--- src/rtl/button_conditioner.sv ---
`default_nettype none
// ============================================================================
// Module   : button_conditioner
// Purpose  : Turns raw active-low bouncing KEY pins into clean debounced
//            levels plus single-cycle press, release and auto-repeat events.
// Revision : 1.0 - initial release
// ============================================================================
module button_conditioner #(
  parameter int unsigned                 NUM_BUTTONS     = 4,
  parameter int unsigned                 DEBOUNCE_CYCLES = 500_000,
  parameter int unsigned                 REPEAT_DELAY    = 25_000_000,
  parameter int unsigned                 REPEAT_PERIOD   = 5_000_000,
  parameter logic [NUM_BUTTONS-1:0]      REPEAT_MASK     = 4'b0110
) (
  input  logic                   in_clk,
  input  logic                   in_reset_n,
  input  logic [NUM_BUTTONS-1:0] in_button,
  output logic [NUM_BUTTONS-1:0] out_level,
  output logic [NUM_BUTTONS-1:0] out_press,
  output logic [NUM_BUTTONS-1:0] out_release,
  output logic [NUM_BUTTONS-1:0] out_repeat,
  output logic [NUM_BUTTONS-1:0] out_event
);

  // Debounce counter only has to reach DEBOUNCE_CYCLES-1 before clearing.
  localparam int unsigned         DB_W         = $clog2(DEBOUNCE_CYCLES);
  localparam logic [DB_W-1:0]     DB_LAST      = DB_W'(DEBOUNCE_CYCLES - 1);
  localparam logic [25:0]         DELAY_LAST   = 26'(REPEAT_DELAY - 1);
  localparam logic [25:0]         PERIOD_LAST  = 26'(REPEAT_PERIOD - 1);

  logic [NUM_BUTTONS-1:0] sync1;
  logic [NUM_BUTTONS-1:0] sync2;
  logic [NUM_BUTTONS-1:0] pressed_raw;

  // Two-flop synchroniser; resets to the released (high) pin level.
  always_ff @(posedge in_clk or negedge in_reset_n) begin
    if (!in_reset_n) begin
      sync1 <= '1;
      sync2 <= '1;
    end else begin
      sync1 <= in_button;
      sync2 <= sync1;
    end
  end

  assign pressed_raw = ~sync2;
  assign out_event   = out_press | out_repeat;

  for (genvar i = 0; i < NUM_BUTTONS; i++) begin : g_btn
    logic [DB_W-1:0] cnt;
    logic            level;
    logic            press;
    logic            release_pulse;

    // Debounce: level follows the synchronised pin only after it has
    // disagreed for DEBOUNCE_CYCLES consecutive cycles; any agreement restarts.
    always_ff @(posedge in_clk or negedge in_reset_n) begin
      if (!in_reset_n) begin
        cnt           <= '0;
        level         <= 1'b0;
        press         <= 1'b0;
        release_pulse <= 1'b0;
      end else begin
        press         <= 1'b0;
        release_pulse <= 1'b0;
        if (pressed_raw[i] == level) begin
          cnt <= '0;
        end else if (cnt == DB_LAST) begin
          level         <= pressed_raw[i];
          press         <= pressed_raw[i];
          release_pulse <= ~pressed_raw[i];
          cnt           <= '0;
        end else begin
          cnt <= cnt + 1'b1;
        end
      end
    end

    assign out_level[i]   = level;
    assign out_press[i]   = press;
    assign out_release[i] = release_pulse;

    if (REPEAT_MASK[i]) begin : g_rpt
      typedef enum logic [1:0] {
        IDLE   = 2'd0,
        DELAY  = 2'd1,
        PERIOD = 2'd2
      } rpt_state_t;

      rpt_state_t  state;
      logic [25:0] rcnt;
      logic        rpt;
      logic        change;
      logic        rise;
      logic        fall;

      // Same-edge view of the debounced level changing, so the repeat
      // schedule starts in the very cycle the press pulse appears.
      assign change = (pressed_raw[i] != level) && (cnt == DB_LAST);
      assign rise   = change & pressed_raw[i];
      assign fall   = change & ~pressed_raw[i];

      // Auto-repeat: initial delay, then periodic pulses; release aborts.
      always_ff @(posedge in_clk or negedge in_reset_n) begin
        if (!in_reset_n) begin
          state <= IDLE;
          rcnt  <= '0;
          rpt   <= 1'b0;
        end else begin
          rpt <= 1'b0;
          if (fall) begin
            state <= IDLE;
            rcnt  <= '0;
          end else begin
            case (state)
              IDLE: begin
                rcnt <= '0;
                if (rise) state <= DELAY;
              end
              DELAY: begin
                if (rcnt == DELAY_LAST) begin
                  rpt   <= 1'b1;
                  rcnt  <= '0;
                  state <= PERIOD;
                end else begin
                  rcnt <= rcnt + 26'd1;
                end
              end
              PERIOD: begin
                if (rcnt == PERIOD_LAST) begin
                  rpt  <= 1'b1;
                  rcnt <= '0;
                end else begin
                  rcnt <= rcnt + 26'd1;
                end
              end
              default: begin
                state <= IDLE;
                rcnt  <= '0;
              end
            endcase
          end
        end
      end

      assign out_repeat[i] = rpt;
    end else begin : g_no_rpt
      assign out_repeat[i] = 1'b0;
    end
  end

endmodule
`default_nettype wire

--- config.mk ---
export PLATFORM = ihp-sg13g2
export DESIGN_NAME = button_conditioner
export DESIGN_NICKNAME = d
export VERILOG_FILES = /design/src/rtl/button_conditioner.sv
export SDC_FILE = /design/constraint.sdc
export NUM_CORES = 1
export LEC_CHECK = 0
export ABC_CLOCK_PERIOD_IN_PS = 2900
export BUFFER_PORTS_ARGS = -buffer_cell sg13g2_buf_4
export CAP_MARGIN = 20
export CORE_ASPECT_RATIO = 0.8
export CORE_MARGIN = 20
export CORE_UTILIZATION = 40
export DETAILED_ROUTE_END_ITERATION = 10
export GPL_TIMING_DRIVEN = 0
export PLACE_DENSITY = 0.62
export SYNTH_ARGS = -nofsm -noshare
export SYNTH_HDL_FRONTEND = slang
export SYNTH_SLANG_ARGS = --single-unit
--- constraint.sdc ---
create_clock -name in_clk -period 2.9 [get_ports in_clk]
set_input_delay 0.29 -clock in_clk [delete_from_list [all_inputs] [get_ports in_clk]]
set_output_delay 0.29 -clock in_clk [all_outputs]
set_load 0.03 [all_outputs]
==> impl_metrics.toml, run 1 <==
[floorplanning]
core_mm2 = 0.03378
die_area_mm2 = 0.05120
die_h_um = 206.4
start_util_pct = 41.00
die_width_um = 248.0
num_rows = 43
pin_count = 26
tap_cells = 0

[logic_synthesis]
synth.distinct_cells = 33
yosysTopAreaCellShare_pct = 54.47
syn_area_mm2 = 0.01385
synth_area_leader_cell = "dfrbpq_1"
seq_area_frac_synth_pct = 54.47
ys_seq_elements = 154
avgSynthCellArea_um2 = 17.60
yosys_warnings = 1
ys_top_cells_by_area = "dfrbpq_1, xnor2_1, nor2_1, xor2_1, nor3_1"
yosysMostFrequentCell = "dfrbpq_1"
synth_common_cells = "dfrbpq_1, nor2_1, xnor2_1, xor2_1, nand2_1"
synth_top_flop_cell = "dfrbpq_1"
syn_inst = 787

[grt]
antenna_found_initial = 0
grt_pass1_vias = 5670
grtUsagemetal2_pct = 12.05
grt_pass1_wl_um = 33600
groute.usage.overall_pct = 5.481
overflow = 0
grt_busiest_layer = "Metal2"
grt_max_degree = 17
use_metal3_pct = 10.05
grt_util_metal4_pct = 0

[placed_design]
hpwl_um = 14550
io_buffers = 23
gp_congestion = 0.4827

[setup_path]
r2r-end = "g_btn[1].g_rpt.rcnt[15]"
reg2reg_from = "g_btn[1].cnt[0]"
worst-r2r-setup-slack_ns = 1.30
crit_fanout = 8
worstSetupPathType = "reg -> reg"
arrival_ns = 1.85
worst-r2r-cell-count = 10
critPathLaunchType = "flip-flop"
cp.required_ns = 3.14
end_kind = "flip-flop"

[power_and_ir_drop]
cellPowerDensity_mw_per_mm2 = 332.9
power.total_mw = 5.335
p_leak_nw = 1203
vdd_drop_max_v = 0.004552

[clock_network]
path_clk_slew_ns = 0.03
cts.sinks = 154
cts_max_level = 5
cts_tree = "done"
insertion_delay_ns = 0.38
cts.path.max_buffers = 3
clock-root-buffer = "buf_8"
cts_made_buffers = 49

[sta]
slew_headroom_pct = 83.65
setup_tns_ns = 0
drv_fanout = 1
fmax_mhz = 623.9
slew_violations = 0
rsz0062_at_grt = "false"
clock_skew_ns = 0.01534
min_period_ns = 1.603
hold_viol = 0
tightest_slew_ns = 0.4100
fin_crit_sh_pct = 55.27
setup_viol = 0

[layout]
n_fill_cell = 1918
area.growth.synth_to_final_pct = 15.72
nets = 908
layout-drive-gt1-share_pct = 10.93
fin_util_pct = 47.44
num_antenna_cells = 0

[drt]
wl_per_cell_um = 22.68
routed_wl_um = 20550
drc_errors = 0
vias = 5392
vias_per_cell = 5.951
drt_pre_antenna_iters = 4
drtAntennaViolNets = 0
drtIter0Drc = 193

[hold_path]
min_from = "in_button[1]"
holdPathStages = 2
hp-class = "in -> reg"
min_to = "sync1[1]"

[outcome]
outcome = "finished with violations"
failed_checks = "fanout limit"

[flow_run]
maxCapViolCount = 0
[worst max path at each step]
stage	slack, ns	cells after the start	endpoint	startpoint
2_1_floorplan	1.69	9	g_btn[1].g_rpt.rcnt[10]	g_btn[1].cnt[1]
3_3_place_gp	1.29	1	g_btn[1].cnt[16]	in_reset_n
3_5_place_dp	1.18	6	g_btn[1].g_rpt.rcnt[19]	in_reset_n
4_1_cts	1.26	8	g_btn[2].g_rpt.rcnt[2]	g_btn[2].cnt[1]
5_1_grt	1.05	8	g_btn[2].g_rpt.rcnt[3]	g_btn[2].cnt[0]
6_report	1.30	10	g_btn[1].g_rpt.rcnt[15]	g_btn[1].cnt[0]
[placed cells by master, fill, tap and decap left out, types with 3 or more instances in the layout]
cell type and instances:
a21oi_1 6, and4_1 17, or2_1 14, buf_16 16, nor4_2 3, nand3_1 37, nor2_1 123, buf_1 78
buf_2 16, xor2_1 56, nand4_1 34, and2_1 14, dfrbpq_1 154, inv_1 37, nand2b_1 11, a22oi_1 3
nor4_1 25, nor3_1 43, buf_8 36, buf_4 25, xnor2_1 67, nand2_1 46, mux2_1 5, or3_1 3
nor2b_1 24
[worst max-delay path, stage by stage, from the launching register on]
cell and delay (ns):
dfrbpq_1 0.22, and4_1 0.16, buf_2 0.11, and2_1 0.10
buf_2 0.10, and4_1 0.15, buf_2 0.13, a21o_1 0.14
buf_4 0.12, buf_1 0.17, nor2_1 0.07
[logic make-up after synthesis]
kind of cell	synth area share, %
and+or+nand+nor	25.68
DFF	54.47
xor gates and xnor gates	12.89
buffers and inverters	5.083
AOI/OAI and AO/OA	1.165
muxes	0.6551
other	0.05240
[metrics by stage]
step | hold WS [ns] | instances | setup slack (ns) | cell area [um2]
floorplan | 0.1836 | 788 | 1.688 | 13860
global placement | 0.1850 | 811 | 1.290 | 14190
detailed placement | 0.1842 | 850 | 1.177 | 14470
CTS | 0.01672 | 905 | 1.262 | 16010
global route | 0.009000 | 906 | 1.046 | 16030
finish | 0.03734 | 906 | 1.297 | 16030
[area by class of cell]
| cell class | count | area [um2] | share of cell area, % |
|---|---|---|---|
| Multi-Input combinational cell | 540 | 5594 | 34.90 |
| Timing Repair Buffer | 63 | 633.2 | 3.951 |
| Inverter | 32 | 176.0 | 1.098 |
| Clock buffer | 49 | 1504 | 9.385 |
| Tie cell | 2 | 14.52 | 0.09057 |
| Clock inverter | 6 | 32.66 | 0.2038 |
| Sequential cell | 154 | 7544 | 47.07 |
| Buffer | 60 | 528.0 | 3.294 |
[what timing repair did]
action	4_1_cts	5_1_grt
resized for setup	0	0
setup buffers	0	0
hold buffers	0	1
endpoints found under the hold margin	0	1
[per-layer routing]
layer	vias to the layer above	routed length, um
Metal1	2951	-
Metal2	2388	10280
Metal3	53	10050
Metal4	0	217
Metal5	-	0
[power by group]
group          total [mW]  switching, mW  internal [mW]
registers            2.90         0.0107           2.89
logic              0.0699         0.0484         0.0214
clock network        2.36          0.720           1.64
[flip-flops by register name (all words and copies together) (netlist names)]
register	cells
sync2	4
g_btn.level	4
sync1	4
g_btn.cnt	76
g_btn.press	4
g_btn.g_rpt.rcnt	52
g_btn.g_rpt.state	4
g_btn.release_pulse	4
g_btn.g_rpt.rpt	2
No activity file was read; power rests on OpenSTA's default activity.
==> run 2, diff against run 1 <==
--- a/config.mk
+++ b/config.mk
@@ -5,7 +5,7 @@
 export SDC_FILE = /design/constraint.sdc
 export NUM_CORES = 1
 export LEC_CHECK = 0
-export ABC_CLOCK_PERIOD_IN_PS = 2900
+export ABC_CLOCK_PERIOD_IN_PS = 1500
 export BUFFER_PORTS_ARGS = -buffer_cell sg13g2_buf_4
 export CAP_MARGIN = 20
 export CORE_ASPECT_RATIO = 0.8
==> constraint.sdc (replaced) <==
create_clock -name in_clk -period 1.5 [get_ports in_clk]
set_input_delay 0.15 -clock in_clk [delete_from_list [all_inputs] [get_ports in_clk]]
set_output_delay 0.15 -clock in_clk [all_outputs]
set_load 0.03 [all_outputs]
==> run 2 against run 1 <==
The flow still finishes with violations (fanout limit). Final cell count is 1.8% higher. Non-clock buffer count is 16 higher. Maximum frequency is 12% higher. Global-route usage hardly changed. Register-to-register slack worse by 1.2 ns. Combinational power is 100% higher. Count of clock-buffer cells in the layout stayed put. Critical path type unchanged. Largest cell class unchanged.
==> impl_metrics.toml, run 2 (same netlist as run 1, synthesis figures left out) <==
[power_and_ir_drop]
p_leak_nw = 1188
cellPowerDensity_mw_per_mm2 = 634.5
vdd_drop_max_v = 0.009197
power.total_mw = 10.33

[floorplanning]
die_area_mm2 = 0.05120
num_rows = 43
start_util_pct = 41.00
tap_cells = 0
die_h_um = 206.4
die_width_um = 248.0
pin_count = 26
core_mm2 = 0.03378

[sta]
fmax_mhz = 699.7
clock_skew_ns = 0.01527
slew_headroom_pct = 83.69
slew_violations = 0
fin_ws_ns = 0.07073
tightest_slew_ns = 0.4089
hold-worst-slack_ns = 0.1751
min_period_ns = 1.429
fin_crit_sh_pct = 95.28
setup_viol = 0
drv_fanout = 1
rsz0062_at_grt = "false"
hold_viol = 0

[layout]
area.growth.synth_to_final_pct = 17.53
largest_reg_flops = 76
regMostFlops = "g_btn.cnt"
n_fill_cell = 1917
fin_area_mm2 = 0.01628
reg.largest.list = "g_btn.cnt x76, g_btn.g_rpt.rcnt x52"
num_antenna_cells = 0
nets = 924
layout-drive-gt1-share_pct = 12.80
final_cell_mix = "dfrbpq_1, nor2_1, buf_1, xnor2_1, xor2_1"
final_common_cell = "dfrbpq_1"

[outcome]
outcome = "finished with violations"
failed_checks = "fanout limit"

[setup_path]
endpoint = "g_btn[1].g_rpt.rcnt[7]"
crit_fanout = 8
worst-r2r-setup-slack_ns = 0.07
worstSetupPathType = "reg -> reg"
r2r-end = "g_btn[1].g_rpt.rcnt[7]"
reg2reg_from = "g_btn[1].cnt[2]"
critPathLaunchType = "flip-flop"
cp.required_ns = 1.75
startpoint = "g_btn[1].cnt[2]"
arrival_ns = 1.68
worst-r2r-cell-count = 10
end_kind = "flip-flop"

[grt]
overflow = 0
grt_pass1_vias = 5708
grt_pass1_wl_um = 33920
groute.usage.overall_pct = 5.530
grt_max_degree = 17
antenna_found_initial = 0

[clock_network]
cts_made_buffers = 49
cts_max_level = 5
clock-root-buffer = "buf_8"
cts.sinks = 154
path_clk_slew_ns = 0.03
cts.path.max_buffers = 3
cts_tree = "done"
insertion_delay_ns = 0.38

[drt]
drc_errors = 0
vias = 5453
routed_wl_um = 20830
vias_per_cell = 5.914
wl_per_cell_um = 22.59
drtAntennaViolNets = 0
drt_pre_antenna_iters = 4
drtIter0Drc = 151

[placed_design]
hpwl_um = 14550
io_buffers = 23
placed_cell_area_mm2 = 0.01447
place_ws_ns = -0.1237
gp_congestion = 0.4827

[hold_path]
hp-class = "reg -> reg"

[flow_run]
maxCapViolCount = 0
run 2: per-stage QoR:
| step | instances | utilization (%) | setup TNS [ns] |
|---|---|---|---|
| 2_1_floorplan | 788 | - | 0 |
| 3_3_place_gp | 811 | 42.01 | 0 |
| 3_5_place_dp | 850 | 42.84 | -3.099 |
| 4_1_cts | 915 | 47.78 | 0 |
| 5_1_grt | 922 | 48.18 | 0 |
| 6_report | 922 | 48.18 | 0 |
run 2: worst min path at each step:
| stage | end | cells after the start | start | slack (ns) |
|---|---|---|---|---|
| 2_1_floorplan | sync2[0] | 0 | sync1[0] | 0.18 |
| 5_1_grt | sync2[0] | 0 | sync1[0] | 0.14 |
| 3_3_place_gp | sync2[0] | 0 | sync1[0] | 0.18 |
| 4_1_cts | sync2[0] | 0 | sync1[0] | 0.17 |
| 6_report | sync2[0] | 0 | sync1[0] | 0.18 |
| 3_5_place_dp | sync2[0] | 0 | sync1[0] | 0.18 |
run 2: repair_timing:
item                                    4_1_cts  5_1_grt
setup buffers                                 6        7
gates resized for setup                       4       16
pin swaps                                     1        4
hold buffers                                  4        0
endpoints found under the hold margin         4        0
endpoints found under the setup margin       24       37
run 2: per-layer routing:
| layer | GRT usage (%) | vias to the layer above | wire, um |
|---|---|---|---|
| Metal3 | 10.09 | 59 | 10030 |
| Metal5 | 0 | - | 0 |
| Metal4 | 0 | 0 | 245 |
| Metal1 | - | 2982 | - |
| Metal2 | 12.23 | 2412 | 10550 |
run 2: report_power, final:
| group | switching (mW) | internal (mW) | total (mW) |
|---|---|---|---|
| Sequential | 0.0207 | 5.60 | 5.62 |
| Clock | 1.40 | 3.17 | 4.57 |
| Combinational | 0.0943 | 0.0456 | 0.140 |
run 2: layout make-up:
class,count,area [um2],share of cell area [%]
Tie cell,2,14.52,0.08918
Sequential cell,154,7552,46.39
Timing Repair Buffer,79,805.6,4.949
Clock buffer,49,1504,9.241
Buffer,60,533.4,3.277
Inverter,32,176.0,1.081
Clock inverter,6,32.66,0.2006
Multi-Input combinational cell,540,5659,34.77
run 2: critical path: stages, from the launching register on:
cell	delay [ns]
dfrbpq_2	0.19
and4_1	0.16
buf_2	0.11
and2_1	0.10
buf_2	0.10
and4_1	0.16
buf_4	0.12
a21o_1	0.11
buf_4	0.11
buf_4	0.11
nor2_1	0.04
==> run 3, diff against run 2 <==
--- a/config.mk
+++ b/config.mk
@@ -14,6 +14,7 @@
 export DETAILED_ROUTE_END_ITERATION = 10
 export GPL_TIMING_DRIVEN = 0
 export PLACE_DENSITY = 0.62
+export RECOVER_POWER = 50
 export SYNTH_ARGS = -nofsm -noshare
 export SYNTH_HDL_FRONTEND = slang
 export SYNTH_SLANG_ARGS = --single-unit
==> run 3 against run 2 <==
The run still ends with fanout limit unresolved. Final cell count unchanged. Count of clock-buffer cells in the layout unchanged. Worst setup slack got worse by 0.0064 ns. Worst hold slack is essentially flat.
==> impl_metrics.toml, run 3 (same netlist as run 1, synthesis figures left out) <==
[grt]
antenna_found_initial = 0
grt_max_degree = 17
grt_pass1_wl_um = 33920
groute.usage.overall_pct = 5.530
grtUsagemetal2_pct = 12.23
overflow = 0
use_metal3_pct = 10.09
grt_pass1_vias = 5708
grt_busiest_layer = "Metal2"
grt_util_metal4_pct = 0

[clock_network]
cts_max_level = 5
cts_made_buffers = 49
cts.path.max_buffers = 3
clock-root-buffer = "buf_8"
cts_tree = "done"
path_clk_slew_ns = 0.03
cts.sinks = 154
insertion_delay_ns = 0.38

[layout]
final_common_cell = "dfrbpq_1"
regMostFlops = "g_btn.cnt"
fin_area_mm2 = 0.01618
n_fill_cell = 1927
num_antenna_cells = 0
largest_reg_flops = 76
final_cell_mix = "dfrbpq_1, nor2_1, buf_1, xnor2_1, xor2_1"
nets = 924
layout-drive-gt1-share_pct = 10.74
reg.largest.list = "g_btn.cnt x76, g_btn.g_rpt.rcnt x52"
area.growth.synth_to_final_pct = 16.80

[sta]
fin_crit_sh_pct = 95.71
slew_headroom_pct = 83.69
setup_viol = 0
slew_violations = 0
fin_ws_ns = 0.06429
fmax_mhz = 696.5
rsz0062_at_grt = "false"
hold-worst-slack_ns = 0.1753
tightest_slew_ns = 0.4089
drv_fanout = 1
min_period_ns = 1.436
clock_skew_ns = 0.01503
hold_viol = 0

[power_and_ir_drop]
vdd_drop_max_v = 0.009196
p_seq_share_pct = 54.4
power.total_mw = 10.32
netSwitchingFraction_pct = 14.63
cellPowerDensity_mw_per_mm2 = 638.2
p_int_mw = 8.811
clockPowerShare_pct = 44.3
p_leak_nw = 1190
p_sw_mw = 1.511
pwr-share-comb_pct = 1.3

[setup_path]
worst-r2r-cell-count = 10
r2r-end = "g_btn[1].g_rpt.rcnt[10]"
worst-r2r-setup-slack_ns = 0.06
reg2reg_from = "g_btn[1].cnt[2]"
worstSetupPathType = "reg -> reg"
arrival_ns = 1.69
critPathLaunchType = "flip-flop"
crit_fanout = 8
cp.required_ns = 1.75
end_kind = "flip-flop"

[drt]
drtAntennaViolNets = 0
vias = 5444
vias_per_cell = 5.905
drtIter0Drc = 155
drc_errors = 0
wl_per_cell_um = 22.61
routed_wl_um = 20850
drt_pre_antenna_iters = 4

[hold_path]
min_to = "sync2[0]"
min_from = "sync1[0]"
holdPathStages = 0
hp-class = "reg -> reg"

[floorplanning]
pin_count = 26
start_util_pct = 41.00
tap_cells = 0
num_rows = 43
die_area_mm2 = 0.05120
die_width_um = 248.0
die_h_um = 206.4
core_mm2 = 0.03378

[placed_design]
io_buffers = 23
place_ws_ns = -0.1237
gp_congestion = 0.4827
hpwl_um = 14550
placed_cell_area_mm2 = 0.01447

[outcome]
outcome = "finished with violations"
failed_checks = "fanout limit"

[flow_run]
maxCapViolCount = 0
-- run 3: cell count changes in the layout (fill, tap and decap cells not counted), sizes merged --
cell         previous run  this run
buf                   184       179
dlygate4sd2             0         5
-- run 3: final cells by class --
type                            count  area (um2)  area share, %
Sequential cell                   154        7552          46.69
Multi-Input combinational cell    540        5659          34.99
Clock buffer                       49        1504          9.299
Timing Repair Buffer               79       704.0          4.352
Buffer                             60       533.4          3.298
Inverter                           32       176.0          1.088
Clock inverter                      6       32.66         0.2019
Tie cell                            2       14.52        0.08974
-- run 3: stage by stage --
stage	util, %	cells	TNS [ns]
finish	47.88	922	0
floorplan	-	788	0
global placement	42.01	811	0
detailed placement	42.84	850	-3.099
CTS	47.78	915	0
global route	47.88	922	0
-- run 3: metal layers --
layer	routed length (um)	up-vias	share of wire [%]
Metal5	0	-	0
Metal4	287	0	1.4
Metal3	10050	60	48
Metal2	10500	2402	50
Metal1	-	2982	-
-- run 3: worst max-delay path by stage --
stage / startpoint / endpoint / slack [ns] / depth (start not counted)
after floorplan: g_btn[1].cnt[1] / g_btn[1].g_rpt.rcnt[10] / 0.29 / 9
after global placement: in_reset_n / g_btn[1].cnt[16] / 0.03 / 1
after detailed placement: g_btn[2].cnt[0] / g_btn[2].g_rpt.rcnt[3] / -0.12 / 8
after CTS: g_btn[2].cnt[9] / g_btn[2].g_rpt.rcnt[20] / 0.01 / 9
after global routing: g_btn[2].cnt[0] / g_btn[2].g_rpt.rcnt[7] / 0.005 / 8
final: g_btn[1].cnt[2] / g_btn[1].g_rpt.rcnt[10] / 0.06 / 10
-- run 3: timing repair --
action	in CTS	in global routing
pin swaps	1	4
resized for setup	4	16
endpoints found under the hold margin	4	0
setup endpoints to repair	24	37
setup buffers	6	7
hold buffers	4	0
-- run 3: critical path, cell delays in order, from the launching register on --
cell,delay [ns]
dfrbpq_2,0.20
and4_1,0.16
buf_2,0.11
and2_1,0.10
buf_2,0.10
and4_1,0.16
buf_4,0.12
a21o_1,0.11
buf_4,0.11
buf_4,0.11
nor2_1,0.04
-- run 3: power by group through the flow --
stage	registers [mW]	logic, mW	clock network (mW)
global placement	5.67	0.114	0
global route	5.62	0.158	4.81
finish	5.62	0.138	4.57
floorplan	5.66	0.0444	0
detailed placement	5.66	0.137	0
CTS	5.61	0.146	4.63
